--- src/rtl/spi_sensor_poller.sv ---
// spi_sensor_poller
// Periodically reads one sensor register through the SPI byte engine:
// a command-byte transfer, then a dummy-byte read transfer. The received
// byte is published as a sample and compared against an unsigned threshold,
// driving a latched alarm flag and a sticky timeout error.

module spi_sensor_poller #(
   parameter int                   REG_WIDTH = 8,
   parameter int                   POLL_DIV  = 50000,
   parameter logic [REG_WIDTH-1:0] CMD_BYTE  = 8'h8F,
   parameter int                   TIMEOUT   = 255
) (
   input  logic                           clk_system,
   input  logic                           reset_system,
   input  logic                           enable,
   input  logic [REG_WIDTH-1:0]           threshold,
   input  logic                           alarm_clear,
   output logic                           spi_start,
   output logic [REG_WIDTH-1:0]           spi_tx,
   output logic [$clog2(REG_WIDTH):0]     spi_size,
   input  logic                           spi_done,
   input  logic [REG_WIDTH-1:0]           spi_rx,
   output logic [REG_WIDTH-1:0]           sample,
   output logic                           sample_valid,
   output logic                           alarm,
   output logic                           timeout_err
);

   localparam int SIZE_W = $clog2(REG_WIDTH) + 1;
   localparam int TICK_W = (POLL_DIV > 1) ? $clog2(POLL_DIV) : 1;
   localparam int TO_W   = $clog2(TIMEOUT + 1);

   typedef enum logic [2:0] {
      IDLE,
      WAIT_TICK,
      SEND_CMD,
      WAIT_CMD,
      SEND_RD,
      WAIT_RD,
      COMPARE,
      ABORT
   } state_t;

   state_t            state;
   state_t            next_state;
   logic [TICK_W-1:0] tick_cnt;
   logic [TO_W-1:0]   to_cnt;
   logic              tick;
   logic              timeout_hit;

   assign tick        = (tick_cnt == TICK_W'(POLL_DIV - 1));
   assign timeout_hit = (to_cnt == TO_W'(TIMEOUT));
   assign spi_size    = SIZE_W'(REG_WIDTH);

   // Poll interval counter: free-runs while enabled, parked at zero otherwise.
   always_ff @(posedge clk_system or negedge reset_system) begin
      // NOTE: sequential state uses non-blocking assignments so every register
      // samples pre-edge values regardless of statement order.
      if (!reset_system)
         tick_cnt <= '0;
      else if (!enable || tick)
         tick_cnt <= '0;
      else
         tick_cnt <= tick_cnt + TICK_W'(1);
   end

   // State register.
   always_ff @(posedge clk_system or negedge reset_system) begin
      if (!reset_system)
         state <= IDLE;
      else
         state <= next_state;
   end

   // Next-state logic; ticks arriving mid-poll are simply not looked at.
   always_comb begin
      // NOTE: default first so every path assigns next_state and no latch is inferred.
      next_state = state;
      unique case (state)
         IDLE:      if (enable) next_state = WAIT_TICK;
         WAIT_TICK: begin
            if (!enable)   next_state = IDLE;
            else if (tick) next_state = SEND_CMD;
         end
         SEND_CMD:  next_state = WAIT_CMD;
         WAIT_CMD: begin
            if (spi_done)         next_state = SEND_RD;
            else if (timeout_hit) next_state = ABORT;
         end
         SEND_RD:   next_state = WAIT_RD;
         WAIT_RD: begin
            if (spi_done)         next_state = COMPARE;
            else if (timeout_hit) next_state = ABORT;
         end
         COMPARE,
         ABORT:     next_state = enable ? WAIT_TICK : IDLE;
         default:   next_state = IDLE;
      endcase
   end

   // Response watchdog: cleared while issuing a request, counts while waiting.
   always_ff @(posedge clk_system or negedge reset_system) begin
      if (!reset_system)
         to_cnt <= '0;
      else if (state == SEND_CMD || state == SEND_RD)
         to_cnt <= '0;
      else if ((state == WAIT_CMD || state == WAIT_RD) && !timeout_hit)
         to_cnt <= to_cnt + TO_W'(1);
   end

   // Engine request: start pulse and transmit word, held until the next request.
   always_ff @(posedge clk_system or negedge reset_system) begin
      if (!reset_system) begin
         spi_start <= 1'b0;
         spi_tx    <= '0;
      end else begin
         spi_start <= (next_state == SEND_CMD) || (next_state == SEND_RD);
         if (next_state == SEND_CMD)
            spi_tx <= CMD_BYTE;
         else if (next_state == SEND_RD)
            spi_tx <= '0;
      end
   end

   // Sample capture on the read transfer's completion, valid pulse after compare.
   always_ff @(posedge clk_system or negedge reset_system) begin
      if (!reset_system) begin
         sample       <= '0;
         sample_valid <= 1'b0;
      end else begin
         if (state == WAIT_RD && spi_done)
            sample <= spi_rx;
         sample_valid <= (state == COMPARE);
      end
   end

   // Latched flags: a set in the same cycle as alarm_clear takes priority.
   always_ff @(posedge clk_system or negedge reset_system) begin
      if (!reset_system) begin
         alarm       <= 1'b0;
         timeout_err <= 1'b0;
      end else begin
         if (state == COMPARE && sample > threshold)
            alarm <= 1'b1;
         else if (alarm_clear)
            alarm <= 1'b0;
         if (state == ABORT)
            timeout_err <= 1'b1;
         else if (alarm_clear)
            timeout_err <= 1'b0;
      end
   end

endmodule

--- config.mk ---
export PLATFORM = asap7
export DESIGN_NAME = spi_sensor_poller
export DESIGN_NICKNAME = d
export VERILOG_FILES = /design/src/rtl/spi_sensor_poller.sv
export SDC_FILE = /design/constraint.sdc
export NUM_CORES = 1
export LEC_CHECK = 0
export ABC_AREA = 1
export BUFFER_PORTS_ARGS = -buffer_cell BUFx2_ASAP7_75t_R
export CORE_MARGIN = 1
export CORE_UTILIZATION = 57
export CORNER = BC
export DETAILED_ROUTE_END_ITERATION = 7
export GPL_TIMING_DRIVEN = 0
export PLACE_DENSITY = 0.78
export SYNTH_ARGS = -nofsm -noshare
export SYNTH_HDL_FRONTEND = slang
export SYNTH_SLANG_ARGS = --single-unit
--- constraint.sdc ---
# times in ps, capacitances in fF
create_clock -name clk_system -period 260 [get_ports clk_system]
set_input_delay 52 -clock clk_system [delete_from_list [all_inputs] [get_ports clk_system]]
set_output_delay 52 -clock clk_system [all_outputs]
set_load 0.5 [all_outputs]
# --- Word-level counts from Yosys, hierarchy flattened ---
# Index checks and enable logic that the tools add are counted.
classes:
  reduce_logical: 15
  add_sub_neg: 2
  mux: 16
  n_lt_le_gt_ge: 1
  eq_ne: 11
ops:
  columns: ["cell", "count"]
  rows:
  - ["8-bit two-way mux", 4]
  - ["3-bit one-hot mux with 7 select lines", 1]
  - ["3-bit two-way mux", 6]
  - ["16-bit by 1-bit adder with 16-bit output (second input constant)", 1]
  - ["16-bit == test (second input constant)", 1]
  - ["16-bit two-way mux", 1]
  - ["3-bit == test (second input constant)", 5]
  - ["3-bit by 2-bit == test with 1-bit output (second input constant)", 3]
  - ["8-bit by 1-bit adder with 8-bit output (second input constant)", 1]
  - ["8-bit == test (second input constant)", 1]
  - ["8-bit > comparator", 1]
  - ["2-bit nonzero test", 4]
  - ["1-bit logical OR", 4]
  - ["1-bit two-way mux", 4]
  - ["3-bit by 1-bit == test with 1-bit output (second input constant)", 1]
  - ["1-bit logical AND", 3]
  - ["3-bit zero test", 1]
  - ["1-bit zero test", 2]
  - ["2-bit OR reduction", 1]
word_totals:
  regBits: 47
  output_inout_bits: 24
  inputBits: 21
  word_cells: 54

# --- Depth between registers and ports, before layout ---
# Gate-level depths: netlist of the first run.
depth:
  ltp_word: 7
  depth_mapped: 11
  mapped_depth_nobuf: 10

# --- Worst setup path before layout of the first run ---
# No wires, ideal clock.
synth_timing:
  path_kind: "flip-flop to flip-flop"
  startpoint: "register tick_cnt[0]"
  endpoint: "register tick_cnt[12]"
  t_arrival_ps: 165.6
  n_path_buf: 0
  required_time_ps: 244.9
  period_less_slack_ps: 180.7
  setup_ps: 15.1
  stages_incl_launch_ff: 10
  slack_ps: 79.3
  cell_sequence: "DFFASRHQNx1 -> NOR2x2 -> NAND2x2 -> INVx1 -> AND3x2 -> NAND2x1 -> INVx1 -> NAND2x1 -> NAND2x1 -> AOI21x1"
synth_between:
  elab_chain_len: 3
  elab_cells_between_ends: 4
  classes_between: "1 x add/sub; 1 x eq/ne; 1 x mux; 1 x reduce/logical"
synth_rtl:
  columns: ["element", "line_no", "source"]
  rows:
  - ["start: declaration", "46", "logic [TICK_W-1:0] tick_cnt;"]
  - ["start signal: assignment", "64", "tick_cnt <= tick_cnt + TICK_W'(1);"]
  - ["branches (longest 2 deep; another with 16-bit by 1-bit adder with 16-bit output)", null, null]
  - ["16-bit two-way mux *", "61", "else if (!enable || tick)"]
# Mark *: on every way between the ends.
# A chain may end at the register's enable or synchronous reset.

# --- Worst setup path in the final report of the first run ---
layout_timing:
  startpoint: "register tick_cnt[0]"
  endpoint: "register tick_cnt[1]"
# Same word-level chain as after synthesis.

==> impl_metrics.yaml, run 1 <==
status:
  outcome: "complete, no violations"
route:
  viasPerCell: 5.72
  vias: 2443
  drt-total-wl_um: 581
  drt_first_pass_iters: 3
  post_drt_wl_per_cell_um: 1.36
  drcViolationCount: 0
  final_antenna_net_count: 0
  first_iter_violations: 29
yosys:
  synth_top_area_share_pct: 41.4
  synth.distinct_cells: 31
  syn_area_per_cell_um2: 0.131
  synth-seq-area-share_pct: 41.4
  synth_cells: 280
  synth-xor-area-share_pct: 1.75
  synth_top_area_cell: "DFFASRHQNx1"
  synth_compound_area_share_pct: 15.6
  synthAdderAreaFrac_pct: 0.716
  netlist_area_um2: 36.7
  synth_warnings: 1
  ys_top_cells_by_area: "DFFASRHQNx1 41%, NAND2x1 8.8%, NOR2x1 5.5%"
  synth_comb_area_leader: "simple AND/OR/NAND/NOR gates"
  ys_ff_latch: 40
  synthSimpleGateAreaFrac_pct: 30.2
grt:
  overflow: 0
  grt_pass1_wl_um: 990
  grt_max_degree: 41
  first_global_vias: 2445
  grt.total_usage_pct: 7.49
layout:
  multiInputGateArea_um2: 17.7
  fillers: 366
  instances_no_fill: 427
  seq_area_um2: 15.2
  diodes: 0
  finalCoreUtilization_pct: 69.8
  drive_gt1_share_pct: 31.7
  finalNetCount: 390
  area_delta_synth_final_pct: 19.2
  final_area_um2: 43.7
sta:
  rsz0062_at_grt: "false"
  slew_violations: 0
  fin_worst_skew_ps: 3.72
  max_freq_ghz: 5.00
  min_period_ps: 200
  setup_viol: 0
  tightestPinTransition_ps: 131
  setup_tns_ps: 0
  hold_viol_final: 0
  period_share_pct: 76.9
  slew_headroom_pct: 59.1
die:
  chipWidth_um: 10.0
  placementRows: 29
  io_pins: 45
  die-area_um2: 100
  coreArea_um2: 62.6
  initial_core_util_pct: 58.6
  die_y_um: 10.0
placed_design:
  dpl_cell_area_um2: 43.0
  routabilityCongestion: 0.518
  portBuffers: 37
  placed_cells: 420
  dpl.hpwl_um: 459
worst_setup_path:
  end_kind: "flop"
  r2r-start: "tick_cnt[0]$_DFF_PN0_"
  crit_path_max_fanout: 10
  startpoint_type: "flop"
  r2r_slack_ps: 60
  cp.required_ps: 286
  r2r-end: "tick_cnt[1]$_DFF_PN0_"
  cp.arrival_ps: 226
  rr_worst_depth: 6
  crit_type: "reg -> reg"
job:
  drv_cap: 0
power:
  switchingPower_uw: 303
  peakVddDrop_v: 0.00371
  combPwrFrac_pct: 46.7
  power.density_nw_per_um2: 17300
  seqPwrFrac_pct: 35.9
  swShare_pct: 40.0
  power_leakage_nw: 21.9
  p_int_uw: 454
  clockPowerShare_pct: 17.4
clock_tree:
  clk_pin_slew_worst_paths_ps: 27
  cts_buffers: 5
  cts_resized: 0
  ctsHtreeMaxLevel: 2
  clockBufferDepth: 2
  cts_tree: "done"
  hold_buffers: 0
  clock_latency_ps: 39
  cts_setup_buffers: 0
  cts_root_buf: "BUFx2"
  numClockSinks: 40
worst_hold_path:
  holdCritPathClass: "in -> reg"
  hp-start: "spi_rx[4]"
  holdPathStages: 2
  whs_endpoint: "sample[4]$_DFFE_PN0P_"
[layout by cell type, fill, tap and decap left out]
cell type | Yosys | layout
AND2x2 | 14 | 14
AND3x1 | 19 | 19
AND3x2 | 1 | 1
AO21x1 | 7 | 7
AO22x1 | 1 | 1
AO32x1 | 1 | 1
AOI211x1 | 2 | 2
AOI21x1 | 12 | 12
AOI22x1 | 1 | 1
BUFx12 | 0 | 1
BUFx2 | 14 | 57
BUFx3 | 1 | 1
BUFx6f | 3 | 3
DFFASRHQNx1 | 40 | 40
INVx1 | 41 | 41
INVx2 | 4 | 4
INVx8 | 1 | 1
MAJx2 | 2 | 2
NAND2x1 | 37 | 37
NAND2x2 | 3 | 3
NAND3x1 | 5 | 5
NOR2x1 | 23 | 23
NOR2x2 | 4 | 4
OA211x2 | 2 | 2
OA21x2 | 13 | 13
OAI21x1 | 12 | 12
OR2x2 | 7 | 7
OR4x1 | 4 | 4
TIEHIx1 | 1 | 41
TIELOx1 | 1 | 6
XNOR2x2 | 1 | 1
XOR2x2 | 3 | 3
[cells in the mapped netlist]
cell type,number
OR4x1,4
XNOR2x2,1
AOI22x1,1
INVx2,4
AO32x1,1
AND3x2,1
OAI21x1,12
TIELOx1,1
BUFx3,1
MAJx2,2
TIEHIx1,1
XOR2x2,3
NAND2x2,3
OA21x2,13
INVx1,41
AO22x1,1
AND3x1,19
NOR2x2,4
DFFASRHQNx1,40
OA211x2,2
OR2x2,7
AO21x1,7
AND2x2,14
INVx8,1
NAND2x1,37
BUFx6f,3
BUFx2,14
AOI211x1,2
NAND3x1,5
NOR2x1,23
AOI21x1,12
[cells by family after synthesis]
family                   after synthesis
adder cells (fa/ha/maj)                2
buffers and inverters                 64
XOR/XNOR                               4
AND/OR/NAND/NOR                      117
flip-flops                            40
other                                  2
AO/OA/AOI/OAI                         51
[layout make-up]
type | instances | share of cell area (%)
tap | 58 | 3.87
inverter | 46 | 4.97
multi-input combinational | 174 | 40.5
timing repair buffer | 37 | 6.17
tie | 47 | 4.70
buffer | 18 | 3.54
clock buffer | 7 | 1.53
sequential | 40 | 34.7
[per-layer routing]
layer | track usage [%] | vias to the layer above | routed length, um
M1 | - | 997 | -
M2 | 15.9 | 1286 | 212
M7 | 0 | - | 0
M3 | 15.7 | 119 | 285
M6 | 0 | 0 | 0
M5 | 2.60 | 2 | 35
M4 | 2.45 | 39 | 47
[metrics by stage]
step	setup WS (ps)	total power, mW	hold slack [ps]
2_1_floorplan	79.3	0.559	35.1
3_3_place_gp	59.3	0.626	41.4
3_5_place_dp	58.5	0.631	41.4
4_1_cts	60.5	0.760	23.8
5_1_grt	52.8	0.786	22.4
6_report	60.1	0.757	24.5
[power groups by stage]
stage | sequential, mW | clock (mW) | combinational, mW
6_report | 0.272 | 0.131 | 0.353
5_1_grt | 0.276 | 0.139 | 0.372
2_1_floorplan | 0.273 | 0 | 0.286
3_5_place_dp | 0.278 | 0 | 0.353
4_1_cts | 0.272 | 0.133 | 0.355
3_3_place_gp | 0.277 | 0 | 0.349
[worst max-delay path by stage]
stage,from,end,slack (ps),cells past startpoint
after floorplan,tick_cnt[0]$_DFF_PN0_,tick_cnt[12]$_DFF_PN0_,79,9
after CTS,tick_cnt[0]$_DFF_PN0_,tick_cnt[2]$_DFF_PN0_,60,6
after global placement,spi_done,sample[6]$_DFFE_PN0P_,59,7
after global routing,tick_cnt[0]$_DFF_PN0_,tick_cnt[1]$_DFF_PN0_,53,6
final,tick_cnt[0]$_DFF_PN0_,tick_cnt[1]$_DFF_PN0_,60,6
after detailed placement,spi_done,sample[6]$_DFFE_PN0P_,59,7
[worst max-delay path: stages, from the launching register on]
cell and delay (ps):
DFFASRHQNx1 56, NOR2x2 18, NAND2x2 17, NOR2x1 15, AOI21x1 30, BUFx3 27
AND3x1 20
[sequential cells by signal, indices dropped and copies added, names as in the netlist, 3 cells and up]
register and flops:
state 3, sample 8, tick_cnt 16, to_cnt 8
Power figures use the tool's default switching activity.
==> inputs of run 2 (changes only) <==
- CORE_UTILIZATION: 57 -> 52
- PLACE_DENSITY: 0.78 -> 0.75
- clock period: 260 -> 170 ps (I/O delays scaled with it)
==> run 2 against run 1 <==
The flow now finishes with violations (setup timing). Hold slack worse by 20 ps. Maximum frequency is 12% higher. Sequential cell count stayed put. Sequential power is 55% higher. Critical path type unchanged. Critical endpoint is now tick_cnt[12]$_DFF_PN0_.
==> impl_metrics.yaml, run 2 (synthesis results as in run 1) <==
layout:
  area_delta_synth_final_pct: 33.1
  largest_register_ffs: 16
  regMostFlops: "tick_cnt"
  drive_gt1_share_pct: 43.9
  finalNetCount: 428
  largest_registers: "tick_cnt (16), sample (8), to_cnt (8)"
  instances_no_fill: 468
  final_cell_mix: "55 x BUFx2, 41 x TIEHIx1, 40 x DFFASRHQNx1, 36 x BUFx3, 33 x INVx1"
  final_common_cell: "BUFx2"
  diodes: 0
die:
  io_pins: 45
  die-area_um2: 108
  coreArea_um2: 67.8
  die_y_um: 10.4
  placementRows: 30
  initial_core_util_pct: 54.1
  chipWidth_um: 10.4
grt:
  overflow: 0
  first_global_vias: 2535
  grt_pass1_wl_um: 1030
  grt_use_m4_pct: 1.85
  grt_max_degree: 41
  grt.total_usage_pct: 7.11
  busiest_layer: "M3"
  use_m3_pct: 15.4
  use_m2_pct: 14.6
route:
  wl_m2_um: 222
  drcViolationCount: 0
  vias: 2628
  dr_wl_m3_um: 334
  post_drt_wl_per_cell_um: 1.32
  wl_m4_um: 33
  first_iter_violations: 38
  drt_first_pass_iters: 3
  viasPerCell: 5.62
  final_antenna_net_count: 0
  drt-total-wl_um: 620
placed_design:
  placed_cells: 422
  dpl.hpwl_um: 451
  routabilityCongestion: 0.534
  portBuffers: 37
sta:
  hold_viol_final: 0
  slew_headroom_pct: 59.1
  min_period_ps: 179
  max_freq_ghz: 5.58
  rsz0062_at_grt: "true"
  setup_tns_ps: -117
  slew_violations: 0
  whs_ps: 5.00
  setup_viol: 25
  tightestPinTransition_ps: 131
  period_share_pct: 105
  fin_worst_skew_ps: 3.65
  fin_ws_ps: -9.08
clock_tree:
  hold_buffers: 0
  ctsHtreeMaxLevel: 2
  clockBufferDepth: 2
  cts_tree: "done"
  cts_buffers: 5
  cts_root_buf: "BUFx2"
  clk_pin_slew_worst_paths_ps: 29
  clock_latency_ps: 40
  numClockSinks: 40
power:
  power.density_nw_per_um2: 26000
  peakVddDrop_v: 0.00535
  switchingPower_uw: 508
  p_int_uw: 761
  combPwrFrac_pct: 50.2
  power_leakage_nw: 28.6
  swShare_pct: 40.0
  clockPowerShare_pct: 16.7
  seqPwrFrac_pct: 33.1
worst_setup_path:
  end_kind: "flop"
  crit_path_top_delay_cell: "DFFASRHQNx1"
  cp.required_ps: 197
  crit_buf_inv: 2
  rr_worst_depth: 9
  crit_type: "reg -> reg"
  crit_path_frequent_cell: "NAND2x2"
  cpPeakStageDelay_ps: 48
  cp.depth: 9
  startpoint_type: "flop"
  cp_cell_sequence: "BUFx3, NOR2x2, AND3x1, AND3x4, NAND2x2, INVx2, NAND2x2, NAND2x1, AOI21x1"
  r2r_slack_ps: -9
  r2r-end: "tick_cnt[12]$_DFF_PN0_"
  worstSetupEndpoint: "tick_cnt[12]$_DFF_PN0_"
  crit_path_max_fanout: 4
  startpoint: "tick_cnt[4]$_DFF_PN0_"
  path_delay_family: "simple AND/OR/NAND/NOR gates"
  cp.arrival_ps: 207
  r2r-start: "tick_cnt[4]$_DFF_PN0_"
status:
  violations: "setup timing"
  outcome: "complete, but fails checks"
worst_hold_path:
  hp-start: "spi_rx[2]"
  holdCritPathClass: "in -> reg"
job:
  drv_cap: 0
==> run 2: final cells by class <==
type	instances	area (um^2)
Buffer	17	1.60
Clock buffer	6	0.598
Clock inverter	2	0.160
Fill cell	375	19.0
Inverter	46	2.33
Multi-Input combinational cell	174	18.9
Sequential cell	40	15.2
Tap cell	60	1.75
Tie cell	47	2.06
Timing Repair Buffer	76	6.21
==> run 2: timing repair <==
action | 4_1_cts | 5_1_grt
setup buffers | 30 | 7
gates resized for setup | 16 | 18
cloned | 0 | 2
pin swaps | 21 | 14
endpoints found under the setup margin | 29 | 34
==> run 2: how the worst min path moves through the flow <==
stage,depth (start not counted),end
3_5_place_dp,1,tick_cnt[13]$_DFF_PN0_
5_1_grt,2,sample[4]$_DFFE_PN0P_
6_report,2,sample[2]$_DFFE_PN0P_
4_1_cts,2,sample[2]$_DFFE_PN0P_
2_1_floorplan,0,alarm$_DFFE_PN0P_
3_3_place_gp,1,tick_cnt[13]$_DFF_PN0_
==> run 2: metrics by stage <==
step | total power, mW | setup slack (ps) | util [%] | area (um^2)
final | 1.27 | -9.08 | 72.0 | 48.8
after CTS | 1.24 | -7.55 | 69.8 | 47.3
after floorplan | 0.860 | -8.35 | - | 38.8
after detailed placement | 0.968 | -24.2 | 63.8 | 43.3
after global routing | 1.32 | -15.8 | 72.0 | 48.8
after global placement | 0.962 | -23.4 | 63.8 | 43.3
==> run 2: power by group through the flow <==
stage                     sequential, mW  clock [mW]  combinational (mW)
after floorplan                    0.417           0               0.443
final                              0.421       0.212               0.637
after global placement             0.423           0               0.539
after detailed placement           0.424           0               0.544
after CTS                          0.413       0.215               0.617
after global routing               0.426       0.225               0.670
==> run 2: per-layer routing <==
metal	share of wire, %	up-vias
M1	-	1072
M2	36	1410
M3	54	109
M4	5.3	37
M5	4.7	0
M6	0	0
M7	0	-
==> inputs of run 3 (changes only) <==
- CORE_UTILIZATION: 52 -> 57
- PLACE_DENSITY: 0.75 -> 0.78
- clock period: 170 -> 180 ps (I/O delays scaled with it)
==> run 3 against run 2 <==
The flow still finishes with violations (setup timing). Largest cell class unchanged. Sequential power shrank 7.1%. Global-route usage increased by 0.92 points. Clock skew up 0.95 ps. Utilization grew 3.0 points.
==> impl_metrics.yaml, run 3 (synthesis results as in run 1) <==
clock_tree:
  cts_tree: "done"
  clockBufferDepth: 2
  ctsHtreeMaxLevel: 2
  clk_pin_slew_worst_paths_ps: 30
  numClockSinks: 40
  hold_buffers: 0
  cts_buffers: 5
  clock_latency_ps: 40
  cts_root_buf: "BUFx2"
layout:
  drive_gt1_share_pct: 38.6
  multiInputGateArea_um2: 18.2
  area_delta_synth_final_pct: 28.0
  diodes: 0
  largest_registers: "tick_cnt (16), sample (8), to_cnt (8)"
  finalNetCount: 419
  largest_register_ffs: 16
  instances_no_fill: 457
  final_common_cell: "BUFx2"
  final_cell_mix: "55 x BUFx2, 41 x TIEHIx1, 40 x DFFASRHQNx1, 38 x INVx1, 36 x NAND2x1"
  regMostFlops: "tick_cnt"
  fillers: 350
  seq_area_um2: 15.2
worst_hold_path:
  holdCritPathClass: "in -> reg"
  holdPathStages: 2
die:
  io_pins: 45
  die_y_um: 10.0
  coreArea_um2: 62.6
  placementRows: 29
  initial_core_util_pct: 58.6
  chipWidth_um: 10.0
  die-area_um2: 100
grt:
  grt.total_usage_pct: 8.03
  overflow: 0
  first_global_vias: 2524
  grt_pass1_wl_um: 1050
  grt_max_degree: 41
placed_design:
  routabilityCongestion: 0.528
  portBuffers: 37
  dpl.hpwl_um: 463
  placed_cells: 420
sta:
  hold_viol_final: 0
  setup_tns_ps: -11.2
  max_freq_ghz: 5.46
  fin_ws_ps: -3.29
  fin_worst_skew_ps: 4.60
  slew_headroom_pct: 54.6
  tightestPinTransition_ps: 145
  period_share_pct: 102
  rsz0062_at_grt: "true"
  whs_ps: 6.47
  slew_violations: 0
  setup_viol: 4
  min_period_ps: 183
route:
  drt_first_pass_iters: 4
  first_iter_violations: 36
  vias: 2625
  drcViolationCount: 0
  wl_m2_um: 221
  final_antenna_net_count: 0
  drt-total-wl_um: 641
  wl_m4_um: 48
  viasPerCell: 5.74
  post_drt_wl_per_cell_um: 1.40
  dr_wl_m3_um: 338
status:
  violations: "setup timing"
  outcome: "complete, but fails checks"
worst_setup_path:
  cp.arrival_ps: 211
  startpoint_type: "flop"
  end_kind: "flop"
  crit_path_max_fanout: 8
  cp.required_ps: 208
  crit_type: "reg -> reg"
  rr_worst_depth: 8
job:
  drv_cap: 0
power:
  power_mw: 1.15
  power.density_nw_per_um2: 24500
  power_leakage_nw: 26.2
  peakVddDrop_v: 0.00715
-- run 3: changes by cell type in the layout (fill, tap and decap cells not counted), sizes merged --
cell	change
INV	-1
BUF	-8
-- run 3: critical path, cell delays in order (launching register included) --
cell         delay, ps
DFFASRHQNx1         46
BUFx6f              19
BUFx6f              14
NAND3x2             14
AND2x2              19
NOR2x2              16
BUFx3               19
AOI21x1              8
OA21x2              16
-- run 3: timing repair --
| item | in CTS | in global routing |
|---|---|---|
| pin swaps | 14 | 6 |
| endpoints found under the hold margin | 0 | 0 |
| cloned | 0 | 0 |
| setup endpoints to repair | 24 | 13 |
| setup buffers | 21 | 10 |
| resized for setup | 7 | 3 |
-- run 3: area by class of cell --
type	count	area share (%)
Timing Repair Buffer	68	11.6
Clock buffer	7	1.43
Multi-Input combinational cell	174	38.7
Tap cell	58	3.60
Tie cell	47	4.38
Sequential cell	40	32.3
Inverter	46	4.78
Buffer	16	2.98
Clock inverter	1	0.155
-- run 3: stage by stage --
| step | utilization (%) | cell area (um^2) | worst slack [ps] |
|---|---|---|---|
| 2_1_floorplan | - | 38.6 | 0.0282 |
| 3_3_place_gp | 68.8 | 43.0 | -12.0 |
| 3_5_place_dp | 68.8 | 43.0 | -14.3 |
| 4_1_cts | 73.3 | 45.9 | -1.54 |
| 5_1_grt | 75.0 | 46.9 | -8.45 |
| 6_report | 75.0 | 46.9 | -3.29 |
-- run 3: layer usage --
metal	GRT usage [%]	part of all wire (%)	up-vias
M1	-	-	1054
M7	0	0	-
M4	2.57	7.5	34
M2	16.5	34	1428
M5	2.51	5.0	0
M3	17.4	53	109
M6	0	0	0
-- run 3: path summary, 6_finish.rpt --
path,end,startpoint,slack (ps)
max,to_cnt[1]$_DFFE_PN0P_,state[1]$_DFF_PN0_,-3
min,sample[4]$_DFFE_PN0P_,spi_rx[4],6
max reg2reg,to_cnt[1]$_DFFE_PN0P_,state[1]$_DFF_PN0_,-3
min reg2reg,tick_cnt[13]$_DFF_PN0_,tick_cnt[13]$_DFF_PN0_,44
max in group asynchronous,spi_tx[3]$_DFFE_PN0P_,reset_system,133
min in group asynchronous,tick_cnt[11]$_DFF_PN0_,reset_system,10
-- run 3: power breakdown --
part	switching [mW]	internal (mW)	total, mW	leakage, nW
registers	0.0667	0.324	0.391	4.27
clock network	0.113	0.0854	0.199	0.538
logic	0.280	0.283	0.562	21.4
total	0.460	0.692	1.15	26.2
